## config.mk

```make
export PLATFORM = asap7
export DESIGN_NAME = wb_arbiter
export DESIGN_NICKNAME = d
export VERILOG_FILES = /design/src/rtl/wb_arbiter_pkg.sv /design/src/rtl/wb_bypass.sv /design/src/rtl/wb_arbiter.sv
export SDC_FILE = /design/constraint.sdc
export NUM_CORES = 1
export LEC_CHECK = 0
export BUFFER_PORTS_ARGS = -buffer_cell BUFx4_ASAP7_75t_R
export CAP_MARGIN = 25
export CORE_UTILIZATION = 39
export CORNER = TC
export CTS_CLUSTER_DIAMETER = 40
export CTS_CLUSTER_SIZE = 8
export DETAILED_ROUTE_END_ITERATION = 10
export GPL_ROUTABILITY_DRIVEN = 0
export GPL_TIMING_DRIVEN = 0
export PLACE_DENSITY = 0.82
export SETUP_SLACK_MARGIN = 5.0
export SLEW_MARGIN = 40
export SYNTH_ARGS = -nofsm -noshare
export SYNTH_HDL_FRONTEND = slang
export SYNTH_SLANG_ARGS = --single-unit
```

## constraint.sdc

```tcl
# times in ps, capacitances in fF
create_clock -name clk -period 295 [get_ports clk]
set_clock_uncertainty 10 [all_clocks]
set_input_delay 59 -clock clk [delete_from_list [all_inputs] [get_ports clk]]
set_output_delay 59 -clock clk [all_outputs]
set_load 0.5 [all_outputs]
```

## src/rtl/wb_arbiter_pkg.sv

```systemverilog
// Shared writeback-arbiter definitions: datapath widths, x0 index, state encodings and the
// default starvation bound.
package wb_arbiter_pkg;

    localparam int unsigned XLEN          = 32;
    localparam int unsigned REG_IDX_WIDTH = 5;
    localparam int unsigned WB_STARVE_MAX = 4;

    localparam logic [REG_IDX_WIDTH-1:0] REG_X0 = '0;

    typedef enum logic {
        ARB_ALU = 1'b0,
        ARB_LSU = 1'b1
    } arb_state_e;

endpackage

```

## src/rtl/wb_bypass.sv

```systemverilog
// Forwards the registered regfile write to both decode read ports.
// The forward path exists only when WB_BYPASS_EN is defined; otherwise raw data passes through.
module wb_bypass
    import wb_arbiter_pkg::*;
(
    input  logic                     rd_en_i,
    input  logic [REG_IDX_WIDTH-1:0] rd_idx_i,
    input  logic [XLEN-1:0]          rd_wdata_i,
    input  logic [REG_IDX_WIDTH-1:0] rs1_idx_i,
    input  logic [REG_IDX_WIDTH-1:0] rs2_idx_i,
    input  logic [XLEN-1:0]          rs1_rdata_i,
    input  logic [XLEN-1:0]          rs2_rdata_i,
    output logic [XLEN-1:0]          rs1_rdata_o,
    output logic [XLEN-1:0]          rs2_rdata_o
);

`ifdef WB_BYPASS_EN
    logic rs1_hit;
    logic rs2_hit;

    // rd_en is already low for x0 writes; the x0 term keeps x0 reads hard-wired regardless.
    assign rs1_hit = rd_en_i && (rd_idx_i == rs1_idx_i) && (rs1_idx_i != REG_X0);
    assign rs2_hit = rd_en_i && (rd_idx_i == rs2_idx_i) && (rs2_idx_i != REG_X0);

    assign rs1_rdata_o = rs1_hit ? rd_wdata_i : rs1_rdata_i;
    assign rs2_rdata_o = rs2_hit ? rd_wdata_i : rs2_rdata_i;
`else
    logic unused_bypass;

    assign unused_bypass = ^{rd_en_i, rd_idx_i, rd_wdata_i, rs1_idx_i, rs2_idx_i};
    assign rs1_rdata_o   = rs1_rdata_i;
    assign rs2_rdata_o   = rs2_rdata_i;
`endif

endmodule

```

## src/rtl/wb_arbiter.sv

```systemverilog
// Arbitrates ALU and LSU/MDU writebacks onto the single regfile write port with LSU
// anti-starvation; read-port forwarding is enabled by defining WB_BYPASS_EN.
module wb_arbiter
    import wb_arbiter_pkg::*;
#(
    parameter int unsigned STARVE_MAX = WB_STARVE_MAX
) (
    input  logic                     clk,
    input  logic                     rst,
    input  logic                     alu_valid_i,
    output logic                     alu_ready_o,
    input  logic [REG_IDX_WIDTH-1:0] alu_rd_idx_i,
    input  logic [XLEN-1:0]          alu_wdata_i,
    input  logic                     lsu_valid_i,
    output logic                     lsu_ready_o,
    input  logic [REG_IDX_WIDTH-1:0] lsu_rd_idx_i,
    input  logic [XLEN-1:0]          lsu_wdata_i,
    output logic                     rd_en_o,
    output logic [REG_IDX_WIDTH-1:0] rd_idx_o,
    output logic [XLEN-1:0]          rd_wdata_o,
    input  logic [REG_IDX_WIDTH-1:0] rs1_idx_i,
    input  logic [REG_IDX_WIDTH-1:0] rs2_idx_i,
    input  logic [XLEN-1:0]          rs1_rdata_i,
    input  logic [XLEN-1:0]          rs2_rdata_i,
    output logic [XLEN-1:0]          rs1_rdata_o,
    output logic [XLEN-1:0]          rs2_rdata_o
);

    localparam int unsigned CntW = $clog2(STARVE_MAX + 1);
    localparam logic [CntW-1:0] CntMax = CntW'(STARVE_MAX);

    arb_state_e state_q, state_d;
    logic [CntW-1:0] cnt_q, cnt_d;

    logic alu_xfer;
    logic lsu_xfer;

    logic                     rd_en_d;
    logic [REG_IDX_WIDTH-1:0] rd_idx_d;
    logic [XLEN-1:0]          rd_wdata_d;

    always_comb begin
        alu_ready_o = 1'b0;
        lsu_ready_o = 1'b0;
        if (!rst) begin
            unique case (state_q)
                ARB_ALU: begin
                    alu_ready_o = alu_valid_i;
                    lsu_ready_o = lsu_valid_i & ~alu_valid_i;
                end
                ARB_LSU: begin
                    lsu_ready_o = lsu_valid_i;
                    alu_ready_o = alu_valid_i & ~lsu_valid_i;
                end
                default: ;
            endcase
        end
    end

    assign alu_xfer = alu_valid_i & alu_ready_o;
    assign lsu_xfer = lsu_valid_i & lsu_ready_o;

    always_comb begin
        cnt_d   = cnt_q;
        state_d = state_q;

        if (!lsu_valid_i || lsu_xfer) begin
            cnt_d = '0;
        end else if (state_q == ARB_ALU && cnt_q != CntMax) begin
            cnt_d = cnt_q + 1'b1;
        end

        // Flip on the edge that loads the bound, so the LSU wins on contended cycle STARVE_MAX+1.
        unique case (state_q)
            ARB_ALU: if (cnt_d == CntMax) state_d = ARB_LSU;
            ARB_LSU: if (lsu_xfer || !lsu_valid_i) state_d = ARB_ALU;
            default: state_d = ARB_ALU;
        endcase
    end

    always_comb begin
        rd_en_d    = 1'b0;
        rd_idx_d   = rd_idx_o;
        rd_wdata_d = rd_wdata_o;
        if (alu_xfer) begin
            rd_en_d    = (alu_rd_idx_i != REG_X0);
            rd_idx_d   = alu_rd_idx_i;
            rd_wdata_d = alu_wdata_i;
        end else if (lsu_xfer) begin
            rd_en_d    = (lsu_rd_idx_i != REG_X0);
            rd_idx_d   = lsu_rd_idx_i;
            rd_wdata_d = lsu_wdata_i;
        end
    end

    always_ff @(posedge clk) begin
        if (rst) begin
            state_q    <= ARB_ALU;
            cnt_q      <= '0;
            rd_en_o    <= 1'b0;
            rd_idx_o   <= '0;
            rd_wdata_o <= '0;
        end else begin
            state_q    <= state_d;
            cnt_q      <= cnt_d;
            rd_en_o    <= rd_en_d;
            rd_idx_o   <= rd_idx_d;
            rd_wdata_o <= rd_wdata_d;
        end
    end

    wb_bypass u_wb_bypass (
        .rd_en_i     (rd_en_o),
        .rd_idx_i    (rd_idx_o),
        .rd_wdata_i  (rd_wdata_o),
        .rs1_idx_i   (rs1_idx_i),
        .rs2_idx_i   (rs2_idx_i),
        .rs1_rdata_i (rs1_rdata_i),
        .rs2_rdata_i (rs2_rdata_i),
        .rs1_rdata_o (rs1_rdata_o),
        .rs2_rdata_o (rs2_rdata_o)
    );

endmodule

```

==> reports/qor.yml, run 1 <==
fin_tns_setup_ps: 0
clkLatencyLatePin_ps: 53
port_buffers: 181
clockBufferDepth: 2
cts_sinks: 42
seq_area_frac_synth: 0.349
dr.pass1.iters: 4
final_layout_size_suffix_gt1_frac: 0.650
drtAntennaViolNets: 0
place_ws_ps: 23.5
initial_core_util: 0.405
cts_tree: "built"
io_pins: 256
gr-total-overflow: 0
numCtsBuffers: 5
syn_nets: 452
n_antenna_cell: 0
grt_pass1_vias: 3504
drt-m2-wl_um: 338
die_h_um: 11.5
syn2layout_area_growth_pct: 60.4
worstSetupPathType: "reg -> out"
grt_max_degree: 13
h-tree-depth: 2
viasPerCell: 6.04
syn_inst: 300
cap_violations: 0
syn_avg_cell_area_um2: 0.117
setup_viol: 0
cts-root-buf: "BUFx2"
slew_headroom: 0.790
netlist_area_um2: 35.1
end_kind: "primary output"
multiInputGateArea_um2: 14.6
hold_class: "in -> reg"
route.detailed.drc: 0
nets: 640
grt.total_usage: 0.0937
crit_buf_inv: 3
hold_viol_final: 0
fill_cells: 495
drt_wl_total_mm: 1.04
fin_ws_ps: 14.4
max_freq_mhz: 3560
synth_cell_types: 23
m4_length_um: 132
worstMarginPinSlew_ps: 67.2
dr.max_layer_used: "M5"
regArea_um2: 12.2
ys_warn_count: 1
power_density_nw_per_um2: 7580
wl_m3_um: 418
worstPathRequired_ps: 226
wl_per_cell_um: 1.87
cp_slowest_stage_delay_ps: 62
crit_path_cell_trace: "INVx1 > AO21x2 > INVx3 > BUFx4"
synth-seq-cells: 42
critPathSlowestCell: "DFFHQNx1"
period_share: 0.951
status: "completed"
placed_area_um2: 55.6
p_leak_nw: 54.0
core-area_um2: 86.8
cp_data_arrival_time_ps: 212
drtIter0Drc: 74
cts.clk_slew.worst_paths_ps: 35
postCtsHoldBufs: 0
die_area_um2: 132
post-dp-hpwl_um: 894
die_w_um: 11.5
cp_top_family: "buffers and inverters"
grt_pass1_wl_mm: 1.63
min_period_ps: 281
vias: 3365
slew_violations: 0
rsz0062_at_grt: "yes"
num_rows: 34
crit_fanout: 12
fin_area_um2: 56.4
ir_drop_uv: 2500
startpoint_type: "flop"
[path summary, 6_finish.rpt]
path,startpoint,endpoint,slack [ps],cells past startpoint
min reg2reg,rd_wdata_o[23],rd_wdata_o[23],59,2
min,lsu_valid_i,rd_en_o,28,2
max,state_q,alu_ready_o,14,4
max reg2reg,state_q,rd_wdata_o[19],57,7
[state kept, by name, indices dropped and copies added (netlist names)]
register	count
rd_idx_o	5
cnt_q	3
state_q	1
rd_en_o	1
rd_wdata_o	32
[per-stage QoR]
step / hold slack, ps / utilization / power, W / cells
6_report: 27.5 / 0.650 / 0.000427 / 557
2_1_floorplan: 59.4 / - / 0.000257 / 300
5_1_grt: 23.3 / 0.650 / 0.000441 / 557
3_3_place_gp: 60.3 / 0.641 / 0.000340 / 549
3_5_place_dp: 60.7 / 0.641 / 0.000341 / 549
4_1_cts: 26.6 / 0.649 / 0.000430 / 557
[per-layer routing]
layer / vias to the layer above / global-route usage
M1: 1318 / -
M2: 1585 / 0.179
M3: 323 / 0.165
M4: 139 / 0.0523
M5: 0 / 0.0721
M6: 0 / 0
M7: - / 0
[report_power, final]
part	switching (W)	leakage (nW)	internal, W	total, W
combinational	0.0000437	43.6	0.000101	0.000145
clock	0.0000536	0.853	0.0000409	0.0000945
sequential	0.00000408	9.56	0.000183	0.000187
total	0.000101	54.0	0.000325	0.000427
[Yosys cell counts]
library cell	n	area share
OR5x1	2	0.0066
INVx1	41	0.051
AO32x1	1	0.0033
AOI21x1	1	0.0033
AO221x1	37	0.15
AND4x1	2	0.0058
OAI21x1	1	0.0033
NOR2x1	2	0.0050
BUFx6f	1	0.0042
NAND2x1	2	0.0050
OA211x2	1	0.0033
BUFx3	5	0.012
BUFx12f	1	0.0075
AND2x4	10	0.042
AND2x2	30	0.075
AO21x1	1	0.0025
INVx2	2	0.0033
DFFHQNx1	42	0.35
AND3x1	39	0.097
OR2x2	1	0.0025
XNOR2x2	1	0.0046
AO21x2	1	0.0029
BUFx2	76	0.16
[cells in the final DEF (no fill, tap or decap), types with 2 or more instances in the layout]
cell / Yosys / final
AND2x2: 30 / 30
AND2x4: 10 / 10
AND3x1: 39 / 39
AND4x1: 2 / 2
AO221x1: 37 / 37
BUFx2: 76 / 82
BUFx3: 5 / 5
BUFx4: 0 / 181
DFFHQNx1: 42 / 42
INVx1: 41 / 41
NAND2x1: 2 / 2
NOR2x1: 2 / 2
OR5x1: 2 / 2
[area by class of cell]
cell class / instances / share of cell area
repair buffers: 182 / 0.329
clock buffers: 8 / 0.0135
flip-flops and latches: 42 / 0.217
inverters: 43 / 0.0342
plain buffers: 82 / 0.112
multi-input cells: 132 / 0.259
well taps: 68 / 0.0352
[cell families (layout without fill, tap and decap cells)]
kind of cell,Yosys count,in the layout,synth area share
buffers and inverters,126,315,0.236
and+or+nand+nor,88,88,0.238
AOI/OAI and AO/OA,43,43,0.172
DFF,42,42,0.349
xor gates and xnor gates,1,1,0.00457
[what timing repair did]
action	in CTS	in global routing
gates resized for setup	0	1
pin swaps	0	2
setup buffers	1	1
setup endpoints to repair	1	1
Power figures use the tool's default switching activity.
==> run 2: changes to the inputs <==
- CORE_UTILIZATION: 39 -> 43
- PLACE_DENSITY: 0.82 -> 0.89
- clock period: 295 -> 330 ps (I/O delays scaled with it)
==> run 2 against run 1 <==
Net effect:
- flip-flop and latch count did not move
- total power fell by 8.8%
- first-iteration DRC count up 23%
- global-route usage up 0.56 points
- via count increased by 1.5%
==> reports/qor.yml, run 2 (synthesized netlist as in run 1, its figures left out) <==
cp_data_arrival_time_ps: 228
end_kind: "primary output"
cap_violations: 0
io_pins: 256
largest_reg_flops: 32
nets: 641
slew_violations: 0
cts.clk_slew.worst_paths_ps: 39
n_antenna_cell: 0
ir_drop_uv: 2060
core-area_um2: 79.9
power_frac_seq: 0.430
max_freq_mhz: 3290
min_period_ps: 304
power_w: 0.000389
power_density_nw_per_um2: 6890
grt_max_degree: 14
route.detailed.drc: 0
drt_wl_total_mm: 1.02
dr.pass1.iters: 4
fin_area_um2: 56.5
final_common_cell: "BUFx4"
placed_area_um2: 55.5
period_share: 0.921
drtAntennaViolNets: 0
status: "completed"
regArea_um2: 12.2
clockBufferDepth: 2
wl_per_cell_um: 1.83
fin_ws_ps: 26.1
setup_viol: 0
die_w_um: 11.0
final_cell_mix: "BUFx4, BUFx2, DFFHQNx1, INVx1, AND3x1"
p_leak_nw: 54.3
crit_fanout: 10
fill_cells: 425
dp.cells: 547
worstPathRequired_ps: 254
hold_class: "in -> reg"
syn2layout_area_growth_pct: 60.7
h-tree-depth: 2
multiInputGateArea_um2: 14.6
grt.total_usage: 0.0993
regMostFlops: "rd_wdata_o"
startpoint_type: "flop"
final_layout_size_suffix_gt1_frac: 0.651
p_int_w: 0.000297
p_switching_w: 0.0000925
worstMarginPinSlew_ps: 61.0
cts_sinks: 42
viasPerCell: 6.15
post-dp-hpwl_um: 871
fin_tns_setup_ps: 0
die_h_um: 11.0
hold_viol_final: 0
top_regs: "rd_wdata_o: 32 flops, rd_idx_o: 5 flops, cnt_q: 3 flops"
combPwrFrac: 0.334
rsz0062_at_grt: "no"
initial_core_util: 0.440
drtIter0Drc: 91
slew_headroom: 0.809
clkLatencyLatePin_ps: 54
cts-root-buf: "BUFx2"
postCtsHoldBufs: 0
gr-total-overflow: 0
place_ws_ps: 45.1
grt_pass1_vias: 3656
port_buffers: 181
instances_no_fill: 556
die_area_um2: 122
worstSetupPathType: "reg -> out"
numCtsBuffers: 5
grt_pass1_wl_mm: 1.56
vias: 3417
clockPowerShare: 0.236
num_rows: 33
cts_tree: "built"
swShare: 0.238
==> run 2: changes by cell type in the layout (fill, tap and decap cells not counted) <==
cell	change
BUFx10	+1
BUFx2	-1
BUFx3	+1
BUFx4f	-1
INVx2	+1
==> run 2: cell type report <==
cell class / instances / share of cell area
clock buffer: 7 / 0.0137
timing repair buffer: 182 / 0.329
multi-input combinational: 132 / 0.258
clock inverter: 1 / 0.00129
inverter: 43 / 0.0338
tap: 66 / 0.0341
sequential: 42 / 0.217
buffer: 83 / 0.113
==> run 2: per-layer routing <==
metal  track usage  wire length, um
M6               0                0
M2           0.181              305
M4          0.0539              132
M3           0.173              420
M5          0.0887              162
M7               0                0
==> run 2: worst paths after layout <==
path,to,startpoint,cells after the start,slack (ps)
worst max register to register,rd_wdata_o[22],state_q,7,103
worst min-delay path,rd_en_o,lsu_valid_i,2,31
worst max-delay path,alu_ready_o,state_q,5,26
worst min register to register,rd_idx_o[3],rd_idx_o[3],2,59
==> run 2: per-stage QoR <==
stage | utilization | hold WS [ps]
finish | 0.707 | 30.6
global route | 0.707 | 26.4
CTS | 0.707 | 30.3
detailed placement | 0.695 | 60.5
global placement | 0.695 | 60.2
floorplan | - | 59.5
==> run 2: power groups by stage <==
stage | Combinational (W) | Sequential (W) | Clock (W)
floorplan | 0.0000562 | 0.000173 | 0
global placement | 0.000130 | 0.000174 | 0
detailed placement | 0.000131 | 0.000174 | 0
CTS | 0.000131 | 0.000167 | 0.0000926
global route | 0.000136 | 0.000168 | 0.0000971
finish | 0.000130 | 0.000167 | 0.0000920
==> run 2: worst max-delay path, stage by stage (launching register included) <==
cell and delay (ps):
DFFHQNx1 62, INVx1 16, AO21x2 29, INVx2 12, BUFx3 26, BUFx4 27
==> run 2: timing repair <==
item	4_1_cts	5_1_grt
setup endpoints to repair	1	0
resized for setup	0	0
setup buffers	1	0
